File: src/rtl/decode_hazard_ctrl.sv
// Pipeline sequencing controller: load-use stalls, taken-branch flushes and memory-wait freezes.
// Optional HAZARD_PERF_CNT_EN adds saturating stall/flush/wait cycle counters.
module decode_hazard_ctrl #(
    parameter int unsigned LOAD_USE_STALL = 1,
    parameter int unsigned FLUSH_CYCLES   = 2
) (
    input  logic        clk,
    input  logic        rst,
    input  logic        id_valid,
    input  logic [3:0]  id_rn,
    input  logic [3:0]  id_rm,
    input  logic        id_uses_rn,
    input  logic        id_uses_rm,
    input  logic        ex_valid,
    input  logic        ex_mem_read,
    input  logic [3:0]  ex_rd,
    input  logic        br_taken,
    input  logic        mem_busy,
    output logic        pc_en,
    output logic        ifid_en,
    output logic        ifid_flush,
    output logic        idex_en,
    output logic        idex_bubble,
    output logic        exmem_en,
    output logic [1:0]  state
`ifdef HAZARD_PERF_CNT_EN
    ,
    output logic [15:0] stall_cycles,
    output logic [15:0] flush_cycles,
    output logic [15:0] wait_cycles
`endif
);

    typedef enum logic [1:0] {
        RUN        = 2'd0,
        LOAD_STALL = 2'd1,
        FLUSH      = 2'd2,
        MEM_WAIT   = 2'd3
    } state_t;

    localparam int unsigned     CNT_W      = 4;
    localparam logic [CNT_W-1:0] STALL_INIT = CNT_W'(LOAD_USE_STALL - 1);
    localparam logic [CNT_W-1:0] FLUSH_INIT = CNT_W'(FLUSH_CYCLES - 1);
    localparam logic [CNT_W-1:0] CNT_ONE    = CNT_W'(1);

    state_t           state_q, state_d;
    state_t           ret_q, ret_d;
    state_t           eff_state;
    logic [CNT_W-1:0] cnt_q, cnt_d;
    logic             haz;

    assign haz = id_valid && ex_valid && ex_mem_read && (ex_rd != 4'hF) &&
                 ((id_uses_rn && (id_rn == ex_rd)) || (id_uses_rm && (id_rm == ex_rd)));

    assign state = state_q;

    always_ff @(posedge clk) begin
        if (rst) begin
            state_q <= RUN;
            ret_q   <= RUN;
            cnt_q   <= '0;
        end else begin
            state_q <= state_d;
            ret_q   <= ret_d;
            cnt_q   <= cnt_d;
        end
    end

    // Leaving MEM_WAIT behaves exactly like the resumed state in the same cycle.
    always_comb begin
        state_d     = state_q;
        ret_d       = ret_q;
        cnt_d       = cnt_q;
        pc_en       = 1'b0;
        ifid_en     = 1'b0;
        ifid_flush  = 1'b0;
        idex_en     = 1'b0;
        idex_bubble = 1'b0;
        exmem_en    = 1'b0;
        eff_state   = (state_q == MEM_WAIT) ? ret_q : state_q;

        if (rst) begin
            ifid_flush  = 1'b1;
            idex_bubble = 1'b1;
            state_d     = RUN;
        end else if (mem_busy) begin
            state_d = MEM_WAIT;
            if (state_q != MEM_WAIT) begin
                ret_d = state_q;
            end
        end else begin
            case (eff_state)
                RUN: begin
                    if (br_taken) begin
                        pc_en       = 1'b1;
                        ifid_en     = 1'b1;
                        idex_en     = 1'b1;
                        exmem_en    = 1'b1;
                        ifid_flush  = 1'b1;
                        idex_bubble = 1'b1;
                        cnt_d       = FLUSH_INIT;
                        state_d     = (FLUSH_CYCLES > 1) ? FLUSH : RUN;
                    end else if (haz) begin
                        idex_en     = 1'b1;
                        idex_bubble = 1'b1;
                        exmem_en    = 1'b1;
                        cnt_d       = STALL_INIT;
                        state_d     = (LOAD_USE_STALL > 1) ? LOAD_STALL : RUN;
                    end else begin
                        pc_en    = 1'b1;
                        ifid_en  = 1'b1;
                        idex_en  = 1'b1;
                        exmem_en = 1'b1;
                        state_d  = RUN;
                    end
                end
                LOAD_STALL: begin
                    idex_en     = 1'b1;
                    idex_bubble = 1'b1;
                    exmem_en    = 1'b1;
                    cnt_d       = cnt_q - CNT_ONE;
                    state_d     = (cnt_q == CNT_ONE) ? RUN : LOAD_STALL;
                end
                FLUSH: begin
                    pc_en       = 1'b1;
                    ifid_en     = 1'b1;
                    idex_en     = 1'b1;
                    exmem_en    = 1'b1;
                    ifid_flush  = 1'b1;
                    idex_bubble = 1'b1;
                    cnt_d       = cnt_q - CNT_ONE;
                    state_d     = (cnt_q == CNT_ONE) ? RUN : FLUSH;
                end
                default: begin
                    state_d = RUN;
                end
            endcase
        end
    end

    // Configuration check: zero or over-range stall/flush lengths are not supported.
    always_ff @(posedge clk) begin
        assert (LOAD_USE_STALL >= 1 && LOAD_USE_STALL <= 15)
            else $error("decode_hazard_ctrl: LOAD_USE_STALL out of range 1..15");
        assert (FLUSH_CYCLES >= 1 && FLUSH_CYCLES <= 15)
            else $error("decode_hazard_ctrl: FLUSH_CYCLES out of range 1..15");
    end

`ifdef HAZARD_PERF_CNT_EN
    logic wait_hit;

    assign wait_hit = mem_busy && !pc_en && !ifid_en && !idex_en && !exmem_en;

    // Saturating event counters.
    always_ff @(posedge clk) begin
        if (rst) begin
            stall_cycles <= '0;
            flush_cycles <= '0;
            wait_cycles  <= '0;
        end else begin
            if (idex_bubble && !ifid_flush && (stall_cycles != 16'hFFFF)) begin
                stall_cycles <= stall_cycles + 16'd1;
            end
            if (ifid_flush && (flush_cycles != 16'hFFFF)) begin
                flush_cycles <= flush_cycles + 16'd1;
            end
            if (wait_hit && (wait_cycles != 16'hFFFF)) begin
                wait_cycles <= wait_cycles + 16'd1;
            end
        end
    end
`endif

endmodule

File: config.mk
export PLATFORM = ihp-sg13g2
export DESIGN_NAME = decode_hazard_ctrl
export DESIGN_NICKNAME = d
export VERILOG_FILES = /design/src/rtl/decode_hazard_ctrl.sv
export SDC_FILE = /design/constraint.sdc
export NUM_CORES = 1
export LEC_CHECK = 0
export ABC_AREA = 1
export ABC_CLOCK_PERIOD_IN_PS = 2100
export BUFFER_PORTS_ARGS = -buffer_cell sg13g2_buf_4
export CAP_MARGIN = 5
export CORE_AREA = 22 22 85 88
export DETAILED_ROUTE_END_ITERATION = 7
export DIE_AREA = 0 0 107 110
export PLACE_DENSITY_LB_ADDON = 0.15
export SYNTH_ARGS = -nofsm -noshare
export SYNTH_HDL_FRONTEND = slang
export SYNTH_SLANG_ARGS = --single-unit
export TNS_END_PERCENT = 5
File: constraint.sdc
create_clock -name clk -period 2.1 [get_ports clk]
set_clock_uncertainty 0.15 [all_clocks]
set_input_delay 0.315 -clock clk [delete_from_list [all_inputs] [get_ports clk]]
set_output_delay 0.315 -clock clk [all_outputs]
set_load 0.02 [all_outputs]
### Word level (Yosys, flattened, before mapping)

Index checks and enable logic that the tools add are counted.

| operators by class | value |
|---|---|
| mux-type cells | 26 |
| reductions and logical operators | 13 |
| equal/unequal tests | 9 |
| $add $sub $neg | 1 |
| bitwise operators | 1 |

Operators with widths:

| kind | count |
|---|---|
| two-way mux 1 bit | 15 |
| equality test 4 bit | 2 |
| two-way mux 2 bit | 4 |
| two-way mux 4 bit | 2 |
| one-hot mux 4 bit (2 select lines) | 1 |
| logical AND 1 bit | 6 |
| one-hot mux 1 bit (2 select lines) | 3 |
| one-hot mux 2 bit (3 select lines) | 1 |
| equality test 2 bit, second input constant | 2 |
| equality test 4 x 1 -> 1 bit, second input constant | 1 |
| != test 4 bit, second input constant | 1 |
| subtractor 4 x 1 -> 4 bit, second input constant | 1 |
| != test 3 bit, second input constant | 1 |
| AND reduction 3 bit | 1 |
| OR reduction 3 bit | 1 |
| equality test 2 x 1 -> 1 bit, second input constant | 1 |
| zero test 2 bit | 1 |
| != test 2 bit, second input constant | 1 |
| AND reduction 2 bit | 1 |
| nonzero test 2 bit | 1 |
| OR reduction 2 bit | 1 |
| logical OR 1 bit | 1 |
| inverter 1 bit | 1 |

| storage, ports and cells | value |
|---|---|
| input bits | 21 |
| word-level logic and storage cells | 53 |
| output and inout port bits | 8 |
| bits in registers | 8 |

### Logic depth before layout (Yosys ltp)

Gate-level depths: netlist of run 1.

| depth | value |
|---|---|
| word-level depth | 9 |
| gate-level depth with buffers | 11 |
| gate-level depth less buffers | 11 |

### Least setup slack after synthesis of run 1

OpenSTA, ideal clock, no wires.

| timing | value |
|---|---|
| kind | input to output |
| start point | input ex_rd[3] |
| end point | output pc_en |
| stages on the path | 8 |
| required time | 1.635 ns |
| path slack | 0.668 ns |
| buffers on the path | 1 |
| data arrival time | 0.967 ns |
| cell sequence | xnor2_1 nor2b_2 nand2_2 nand2_2 nand2_2 nand2_1 a21oi_1 buf_1 |

| between the ends | value |
|---|---|
| word-level cells in the longest chain between the ends | 9 |
| elaborated cells on any way between the ends | 13 |
| those cells by class | eq/ne: 3; mux: 5; reduce/logical: 5 |

RTL lines:

| element | line | RTL |
|---|---|---|
| start, declared | 16 | `input logic [3:0] ex_rd,` |
| equality test 4 bit | 53 | `((id_uses_rn && (id_rn == ex_rd)) \|\| (id_uses_rm && (id_rm == ex_rd)));` |
| logical AND 1 bit | 53 |  |
| logical OR 1 bit | 53 |  |
| logical AND 1 bit * | 52 | `assign haz = id_valid && ex_valid && ex_mem_read && (ex_rd != 4'hF) &&` |
| two-way mux 1 bit * (2 in a row) | - |  |
| one-hot mux 1 bit (2 select lines) * | - |  |
| two-way mux 1 bit * (2 in a row) | - |  |
| end, declared | 19 | `output logic pc_en,` |

Every way passes the cells marked *; elsewhere a longest branch is shown, timed or not.

### Final worst setup path of run 1

| timing | value |
|---|---|
| start point | input ex_rd[3] |
| end point | output idex_bubble |

| between the ends | value |
|---|---|
| word-level cells in the longest chain between the ends | 9 |
| elaborated cells on any way between the ends | 13 |
| those cells by class | eq/ne: 3; mux: 5; reduce/logical: 5 |

RTL lines:

| element | line | RTL |
|---|---|---|
| equality test 4 bit | 53 |  |
| logical AND 1 bit | 53 |  |
| logical OR 1 bit | 53 |  |
| logical AND 1 bit * | 52 |  |
| two-way mux 1 bit * | 103 | `end else if (haz) begin` |
| two-way mux 1 bit * | 94 | `if (br_taken) begin` |
| one-hot mux 1 bit (2 select lines) * | 92 | `case (eff_state)` |
| two-way mux 1 bit * | 86 | `end else if (mem_busy) begin` |
| two-way mux 1 bit * | 82 | `if (rst) begin` |
| end, declared | 23 | `output logic idex_bubble,` |

Marked as above.

==> results of run 1 <==
[flip-flops by register name, summed over array words and instances, names as in the netlist]
| register | cells |
|---|---|
| ret_q | 2 |
| cnt_q | 4 |
| state | 2 |
[final timing paths]
| kind | cells past startpoint | to | start |
|---|---|---|---|
| max reg2reg | 9 | cnt_q[0] | state[0] |
| min reg2reg | 2 | ret_q[1] | ret_q[1] |
| min | 2 | state[1] | rst |
| max | 10 | idex_bubble | ex_rd[3] |
[stage by stage]
stage               cell area (sq um)  utilization (%)  std cells  hold WS (ns)  worst slack (ns)
floorplan                        1257                -        107        0.1398            0.6681
global placement                 1649            40.82        133        0.1641            0.5400
detailed placement               1649            40.82        133        0.1727            0.4882
CTS                              1677            41.49        136        0.1430            0.4839
global route                     1677            41.49        136        0.1371            0.4083
finish                           1677            41.49        136        0.1485            0.5040
[critical path, cell delays in order]
cell and delay (ns):
buf_4 0.07, xnor2_1 0.09, nor2b_2 0.09, nand2_2 0.04, nand2_2 0.05, nand2_2 0.03
nand3_1 0.18, nand2_2 0.10, nand2_1 0.07, buf_4 0.10
[power by group]
part | total (mW) | internal (mW) | switching, mW
logic | 0.116 | 0.0587 | 0.0572
registers | 0.227 | 0.221 | 0.00555
clock network | 0.0592 | 0.0282 | 0.0309
[cells in the final DEF, fill, tap and decap left out, drive strengths merged]
cell,n
nor2b,9
buf,31
tiehi,8
inv,16
nor2,5
nand2b,1
xnor2,3
a21oi,10
dfrbpq,8
xor2,2
a221oi,1
nand3,9
nand3b,1
and3,1
nor3,4
nand2,21
nand4,1
a21o,1
o21ai,4
[per-layer routing]
metal	GRT usage, %	routed length (microns)	vias up
Metal1	-	-	389
Metal2	8.987	1474	296
Metal3	5.191	1138	13
Metal4	0	34	0
Metal5	0	0	-
[logic make-up (layout without fill, tap and decap cells)]
group                  count (synthesis)  count (layout)  synth area share [%]
other                                  1               8                0.6015
AO/OA/AOI/OAI                         16              16                 13.68
XOR/XNOR                               5               5                 6.015
AND/OR/NAND/NOR                       52              52                 38.65
flip-flops                             8               8                 32.48
buffers and inverters                 18              47                 8.571
[cell type report]
| type | instances | area share, % |
|---|---|---|
| clock buffers | 3 | 1.623 |
| tie cells | 8 | 3.463 |
| flip-flops and latches | 8 | 23.38 |
| multi-input cells | 73 | 41.99 |
| inverters | 16 | 5.303 |
| repair buffers | 28 | 24.24 |
==> metrics.cfg, run 1 <==
[die]
taps = 0
row_count = 17
start_util_pct = 29.86
coreArea_sq_um = 4041
die_area_sq_um = 11770
die_w_microns = 107
die_h_microns = 110
ios = 29

[critical_path]
critPathArrivalTime_ns = 1.13
critPathMaxFanout = 5
path_class = primary input to output pin
reg2reg_slack_ns = 0.95
required_ns = 1.63
startpoint_type = primary input
cp-end-kind = output pin

[yosys]
synth_top_cell_area_share_pct = 32.48
ys_ff_latch = 8
synthMostInstantiatedCell = nand2_1
seq_area_frac_synth_pct = 32.48
synthFlopType = dfrbpq_1
syn-cell-area_sq_um = 1207
yosysUniqueCellTypes = 25
syn_inst = 100
synth_commonest_cells = nand2_1 (17), inv_1 (15), nand3_1 (9)
avgSynthCellArea_sq_um = 12.07
yosysWarnings = 1
yosysTopAreaCell = dfrbpq_1
synth.area.top_cells = dfrbpq_1 (32%), nand2_1 (10%), inv_1 (6.8%)

[grt]
grt_overflow_total = 0
grt_max_degree = 9
grt.total_usage_pct = 3.441
grt_pass1_vias = 718
grt_pass1_wl_microns = 4284
antenna_found_initial = 0

[sta]
worst_pin_slew_ns = 0.2313
period_minus_slack_ns = 1.596
clock.fmax_mhz = 626.6
finalSetupViolations = 0
hold_viol = 0
drv_fanout = 0
rsz0062_at_grt = false
tns_ns = 0
slew_violations = 0
post-route-period-util_pct = 76.00
max-slew-margin-rel_pct = 90.77

[detailed_routing]
post-route-drc-count = 0
ant_nets = 0
first_pass_iters = 4
first_iter_violations = 15
routed_wl_microns = 2646
dr_total_vias = 698
via_per_inst = 5.132
wl_per_cell_microns = 19.46

[layout]
fin_nets = 159
layout-drive-gt1-share_pct = 30.88
seqCellArea_sq_um = 391.9
n_antenna_cell = 0
nFillCells = 263
multiInputGateArea_sq_um = 704.0
area_growth_pct = 38.95

[cts]
post-cts-setup-buffers = 0
numCtsBuffers = 3
clkSinkCount = 8
post_cts_resized = 0
cts_tree = done
insertion_delay_ns = 0.15
cts_max_path_buffers = 2
clk_root_buffer_cell = buf_2
clkTransAtPathRegs_ns = 0.05
htree_levels = 1
ctsHoldBuffers = 0

[power_and_ir_drop]
p_total_mw = 0.4019
p_leak_nw = 156.5
p_per_area_nw_per_um2 = 239.8
ir_worst_vdd_mv = 2.801

[run]
maxCapViolCount = 0

[status]
status = finished clean

[placed_design]
portBuffers = 28
place_congestion = 0.4735
hpwl_microns = 2371

[worst_hold_path]
hold_path_class = primary input to register

Note: power is estimated with default switching activity, not from simulation.
==> run 2, diff against run 1 <==
ABC_CLOCK_PERIOD_IN_PS = 1400   (was 2100)
clock period = 1.4 ns   (was 2.1 ns; I/O delays follow)
==> run 2 against run 1 <==
- register-to-register slack got worse by 0.66 ns
- routed wire length increased by 1.9%
- sequential share of layout area decreased by 0.38 points
- critical path depth decreased by 4
- combinational power increased by 54%
- total power increased by 52%
- sequential power increased by 51%
- first-iteration DRC count increased by 47%
- utilization increased by 1.1 points
- die area unchanged
==> metrics.cfg, run 2 (synthesis gave the netlist of run 1 again) <==
[status]
status = finished clean

[grt]
grt_max_degree = 8  ; -1
grt_pass1_vias = 698  ; -2.8%
grt_overflow_total = 0  ; unchanged
grt.total_usage_pct = 3.388  ; -0.054 points
antenna_found_initial = 0  ; unchanged
grt_pass1_wl_microns = 4255  ; -0.68%

[detailed_routing]
routed_wl_microns = 2695  ; +1.9%
post-route-drc-count = 0  ; unchanged
wl_per_cell_microns = 19.25  ; -1.1%
via_per_inst = 4.950  ; -3.6%
ant_nets = 0  ; unchanged
first_pass_iters = 4  ; unchanged
first_iter_violations = 22  ; +7
dr_total_vias = 693  ; -0.72%

[sta]
slew_violations = 0  ; unchanged
tns_ns = 0  ; unchanged
hold_viol = 0  ; unchanged
rsz0062_at_grt = false
max-slew-margin-rel_pct = 92.71  ; +1.9 points
period_minus_slack_ns = 1.319
worst_pin_slew_ns = 0.1828  ; -0.04859 ns
clock.fmax_mhz = 758.3
post-route-period-util_pct = 94.20
finalSetupViolations = 0  ; unchanged
drv_fanout = 0  ; unchanged

[cts]
cts_tree = done
insertion_delay_ns = 0.15  ; about the same
numCtsBuffers = 3  ; unchanged
clkTransAtPathRegs_ns = 0.04  ; about the same
clk_root_buffer_cell = buf_2
htree_levels = 1  ; unchanged
cts_max_path_buffers = 2  ; unchanged
clkSinkCount = 8  ; unchanged
ctsHoldBuffers = 0  ; unchanged

[power_and_ir_drop]
pwr-share-clk_pct = 14.7  ; about the same
p_per_area_nw_per_um2 = 354.9  ; +48%
ir_worst_vdd_mv = 2.413  ; -14%
seqPwrFrac_pct = 56.1  ; -0.3 points
swShare_pct = 23.52  ; +0.23 points
p_total_mw = 0.6104  ; +52%
intPower_mw = 0.4667  ; +51%
combPwrFrac_pct = 29.3  ; +0.5 points
power.switching_mw = 0.1436  ; +53%
p_leak_nw = 151.4  ; -3.3%

[placed_design]
portBuffers = 28  ; unchanged
hpwl_microns = 2315  ; -2.4%
place_congestion = 0.4725  ; -0.21%

[layout]
top_register = cnt_q
layout_commonest_cell = buf_4
mostFrequentLayoutCells = buf_4 (28), nand2_1 (17), inv_1 (15)
nFillCells = 279  ; +6.1%
fin_nets = 163  ; +2.5%
layout-drive-gt1-share_pct = 32.86  ; +2.0 points
area_growth_pct = 42.56
n_antenna_cell = 0  ; unchanged
largest_reg_flops = 4  ; unchanged

[die]
taps = 0  ; unchanged
coreArea_sq_um = 4041  ; unchanged
die_w_microns = 107  ; unchanged
start_util_pct = 29.86  ; unchanged
die_h_microns = 110  ; unchanged
ios = 29  ; unchanged
die_area_sq_um = 11770  ; unchanged
row_count = 17  ; unchanged

[critical_path]
timing.rr.end = cnt_q[0]
startpoint_type = register
critPathArrivalTime_ns = 0.96  ; -0.17 ns
timing.rr.start = state[0]
reg2reg_depth = 9  ; unchanged
path_class = register to output pin
critPathCapture = ifid_flush
required_ns = 1.04  ; -0.59 ns
crit_path_start = state[1]
critPathMaxFanout = 4  ; -1
reg2reg_slack_ns = 0.29  ; -0.66 ns
cp-end-kind = output pin

[run]
maxCapViolCount = 0  ; unchanged

[worst_hold_path]
hold_path_class = primary input to register

==> run 2: cell types whose count changed in the layout (fill, tap and decap cells not counted) <==
cell	before	now
dfrbpq_2	0	2
buf_1	0	4
dfrbpq_1	8	6
a21oi_2	2	4
a21oi_1	8	6
==> run 2: worst min path at each step <==
stage | startpoint | to | slack [ns] | cells after the start
floorplan | rst | state[0] | 0.11 | 1
global placement | ret_q[1] | ret_q[1] | 0.16 | 2
detailed placement | ret_q[1] | ret_q[1] | 0.17 | 2
CTS | rst | state[1] | 0.04 | 2
global route | rst | state[1] | 0.03 | 2
finish | rst | state[1] | 0.04 | 2
==> run 2: power groups by stage <==
stage | sequential (mW) | combinational, mW | clock [mW]
after global placement | 0.344 | 0.175 | 0
after detailed placement | 0.344 | 0.176 | 0
after CTS | 0.341 | 0.179 | 0.0930
after global routing | 0.343 | 0.198 | 0.101
final | 0.342 | 0.179 | 0.0896
after floorplan | 0.345 | 0.102 | 0
==> run 2: per-stage QoR <==
stage	cell area [sq um]	utilization (%)	cells	hold slack (ns)	setup slack [ns]
floorplan	1257	-	107	0.1127	0.09378
global placement	1671	41.36	136	0.1630	0.1003
detailed placement	1671	41.36	136	0.1702	0.08966
CTS	1704	42.16	139	0.03939	0.03604
global route	1720	42.57	140	0.03201	0.0005698
finish	1720	42.57	140	0.04361	0.08119
==> run 2: layout make-up <==
class / count / area (sq um) / area share, %
Tie cell: 8 / 58.06 / 3.376
Timing Repair Buffer: 32 / 435.5 / 25.32
Sequential cell: 8 / 395.5 / 23.00
Clock buffer: 3 / 27.22 / 1.582
Multi-Input combinational cell: 73 / 714.9 / 41.56
Inverter: 16 / 88.91 / 5.169
==> run 2: critical path: stages (launching register included) <==
cell,delay (ns)
dfrbpq_2,0.21
inv_1,0.06
a21oi_2,0.10
inv_1,0.07
a21o_1,0.14
o21ai_1,0.10
buf_4,0.13
==> run 2: timing repair <==
action | in CTS | in global routing
resized for setup | 1 | 3
setup buffers | 0 | 1
endpoints found under the setup margin | 2 | 4
pin swaps | 0 | 1
==> run 2: per-layer routing <==
layer	vias up	track usage, %	wire [microns]
Metal5	-	0	0
Metal4	0	0	77
Metal3	17	4.841	1117
Metal2	276	9.191	1500
Metal1	400	-	-
==> run 3, diff against run 2 <==
CAP_MARGIN = 20   (was 5)
GPL_TIMING_DRIVEN = 0   (was not set)
SLEW_MARGIN = 20   (was not set)
==> run 3 against run 2 <==
- total power increased by 1.8%
- worst setup slack lost 0.019 ns
- sequential share of layout area decreased by 0.65 points
- critical path depth up 2
- flip-flop and latch count unchanged
- global-route usage increased by 0.25 points
- critical path type unchanged
==> metrics.cfg, run 3 (synthesis gave the netlist of run 1 again) <==
[sta]
post-route-period-util_pct = 95.58  ; +1.4 points
hold_viol = 0  ; unchanged
period_minus_slack_ns = 1.338  ; +0.01930 ns
rsz0062_at_grt = true
worst_pin_slew_ns = 0.2059  ; +0.02319 ns
holdWs_ns = 0.04091  ; -0.002703 ns
max-slew-margin-rel_pct = 91.79  ; -0.92 points
drv_fanout = 0  ; unchanged
slew_violations = 0  ; unchanged
finalSetupViolations = 0  ; unchanged
clock.fmax_mhz = 747.3  ; -1.4%

[cts]
numCtsBuffers = 3  ; unchanged
insertion_delay_ns = 0.15  ; about the same
clkSinkCount = 8  ; unchanged
htree_levels = 1  ; unchanged
cts_max_path_buffers = 2  ; unchanged
ctsHoldBuffers = 0  ; unchanged
cts_tree = done
clk_root_buffer_cell = buf_2
clkTransAtPathRegs_ns = 0.05  ; about the same

[layout]
design_area_sq_um = 1762  ; +2.4%
layout_commonest_cell = buf_4
largest_reg_flops = 4  ; unchanged
top_register = cnt_q
mostFrequentLayoutCells = buf_4 (28), nand2_1 (16), inv_1 (13)
area_growth_pct = 46.01
n_antenna_cell = 0  ; unchanged
layout-drive-gt1-share_pct = 33.10  ; +0.25 points
fin_nets = 168  ; +3.1%

[power_and_ir_drop]
p_leak_nw = 151.3  ; about the same
p_per_area_nw_per_um2 = 352.8  ; -0.59%
ir_worst_vdd_mv = 2.752  ; +14%

[run]
maxCapViolCount = 0  ; unchanged

[detailed_routing]
first_iter_violations = 16  ; -27%
wl_per_cell_microns = 19.40  ; +0.78%
ant_nets = 0  ; unchanged
routed_wl_microns = 2813  ; +4.4%
dr_total_vias = 723  ; +4.3%
via_per_inst = 4.986  ; +0.73%
post-route-drc-count = 0  ; unchanged
first_pass_iters = 4  ; unchanged

[die]
coreArea_sq_um = 4041  ; unchanged
ios = 29  ; unchanged
row_count = 17  ; unchanged
die_area_sq_um = 11770  ; unchanged
start_util_pct = 29.86  ; unchanged
taps = 0  ; unchanged
die_w_microns = 107  ; unchanged
die_h_microns = 110  ; unchanged

[grt]
grt.total_usage_pct = 3.639  ; +0.25 points
grt_pass1_vias = 778  ; +11%
antenna_found_initial = 0  ; unchanged
grt_overflow_total = 0  ; unchanged
grt_max_degree = 9  ; +1
grt_pass1_wl_microns = 4629  ; +8.8%

[status]
status = finished clean

[worst_hold_path]
hold_depth = 2  ; unchanged
hold_path_class = primary input to register

[placed_design]
place_area_sq_um = 1664  ; -0.43%
portBuffers = 28  ; unchanged
hpwl_microns = 2382  ; +2.9%
place_congestion = 0.4736  ; +0.23%

[critical_path]
critPathArrivalTime_ns = 0.98  ; +0.02 ns
path_buf_inv = 3  ; unchanged
cp.depth = 8  ; +2
critPathMaxFanout = 4  ; unchanged
cp-end-kind = output pin
path_class = register to output pin
slowest_stage = dfrbpq_1
cp_cell_sequence = inv_1, a21oi_2, buf_1, nor2_2, nand3_1, nand2_2, nand2_1, buf_4
reg2reg_depth = 11  ; +2
crit_family = simple AND/OR/NAND/NOR gates
max_stage_delay_ns = 0.18  ; -0.03 ns
required_ns = 1.04  ; about the same
startpoint_type = register

## run 3: cell count changes in the layout (fill, tap and decap cells not counted)
cell | previous run | this run
nand2_2 | 4 | 5
dfrbpq_1 | 6 | 7
nand2_1 | 17 | 16
inv_2 | 1 | 3
buf_1 | 4 | 9
dfrbpq_2 | 2 | 1
inv_1 | 15 | 13
## run 3: where the power goes
part           total, mW  internal (mW)  switching (mW)
clock             0.0921         0.0424          0.0496
sequential         0.342          0.333         0.00908
combinational      0.188         0.0961          0.0916
## run 3: worst paths after layout
path	startpoint	to	slack (ns)
worst min-delay path	rst	state[0]	0.04
worst min register to register	ret_q[1]	ret_q[1]	0.17
worst max register to register	state[1]	cnt_q[0]	0.14
worst max-delay path	ret_q[1]	idex_bubble	0.06
## run 3: cell type report
type / count / area, sq um
buffer: 1 / 7.258
sequential: 8 / 393.7
multi-input combinational: 73 / 718.5
clock buffer: 3 / 27.22
tie: 8 / 58.06
timing repair buffer: 36 / 464.5
inverter: 16 / 92.53
fill: 268 / 2279
## run 3: through the flow
step	util, %	total power [mW]	setup slack [ns]	cells	TNS (ns)
3_3_place_gp	41.18	0.5176	0.02224	135	0
6_report	43.60	0.6215	0.06189	145	0
5_1_grt	43.60	0.6567	-0.04632	145	-0.04632
4_1_cts	42.39	0.6160	0.02188	140	0
3_5_place_dp	41.18	0.5206	0.002699	135	0
2_1_floorplan	-	0.4467	0.09378	107	0
## run 3: layer usage
metal | routed length (microns) | vias to the layer above | global-route usage [%]
Metal5 | 0 | - | 0
Metal4 | 28 | 0 | 0
Metal3 | 1136 | 10 | 5.318
Metal2 | 1647 | 301 | 9.722
Metal1 | - | 412 | -
## run 3: timing repair
item / CTS / global route
gates resized for setup: 2 / 4
pin swaps: 1 / 2
setup endpoints to repair: 3 / 4
hold endpoints to repair: 0 / 0
gates cloned: 0 / 0
setup buffers: 2 / 6
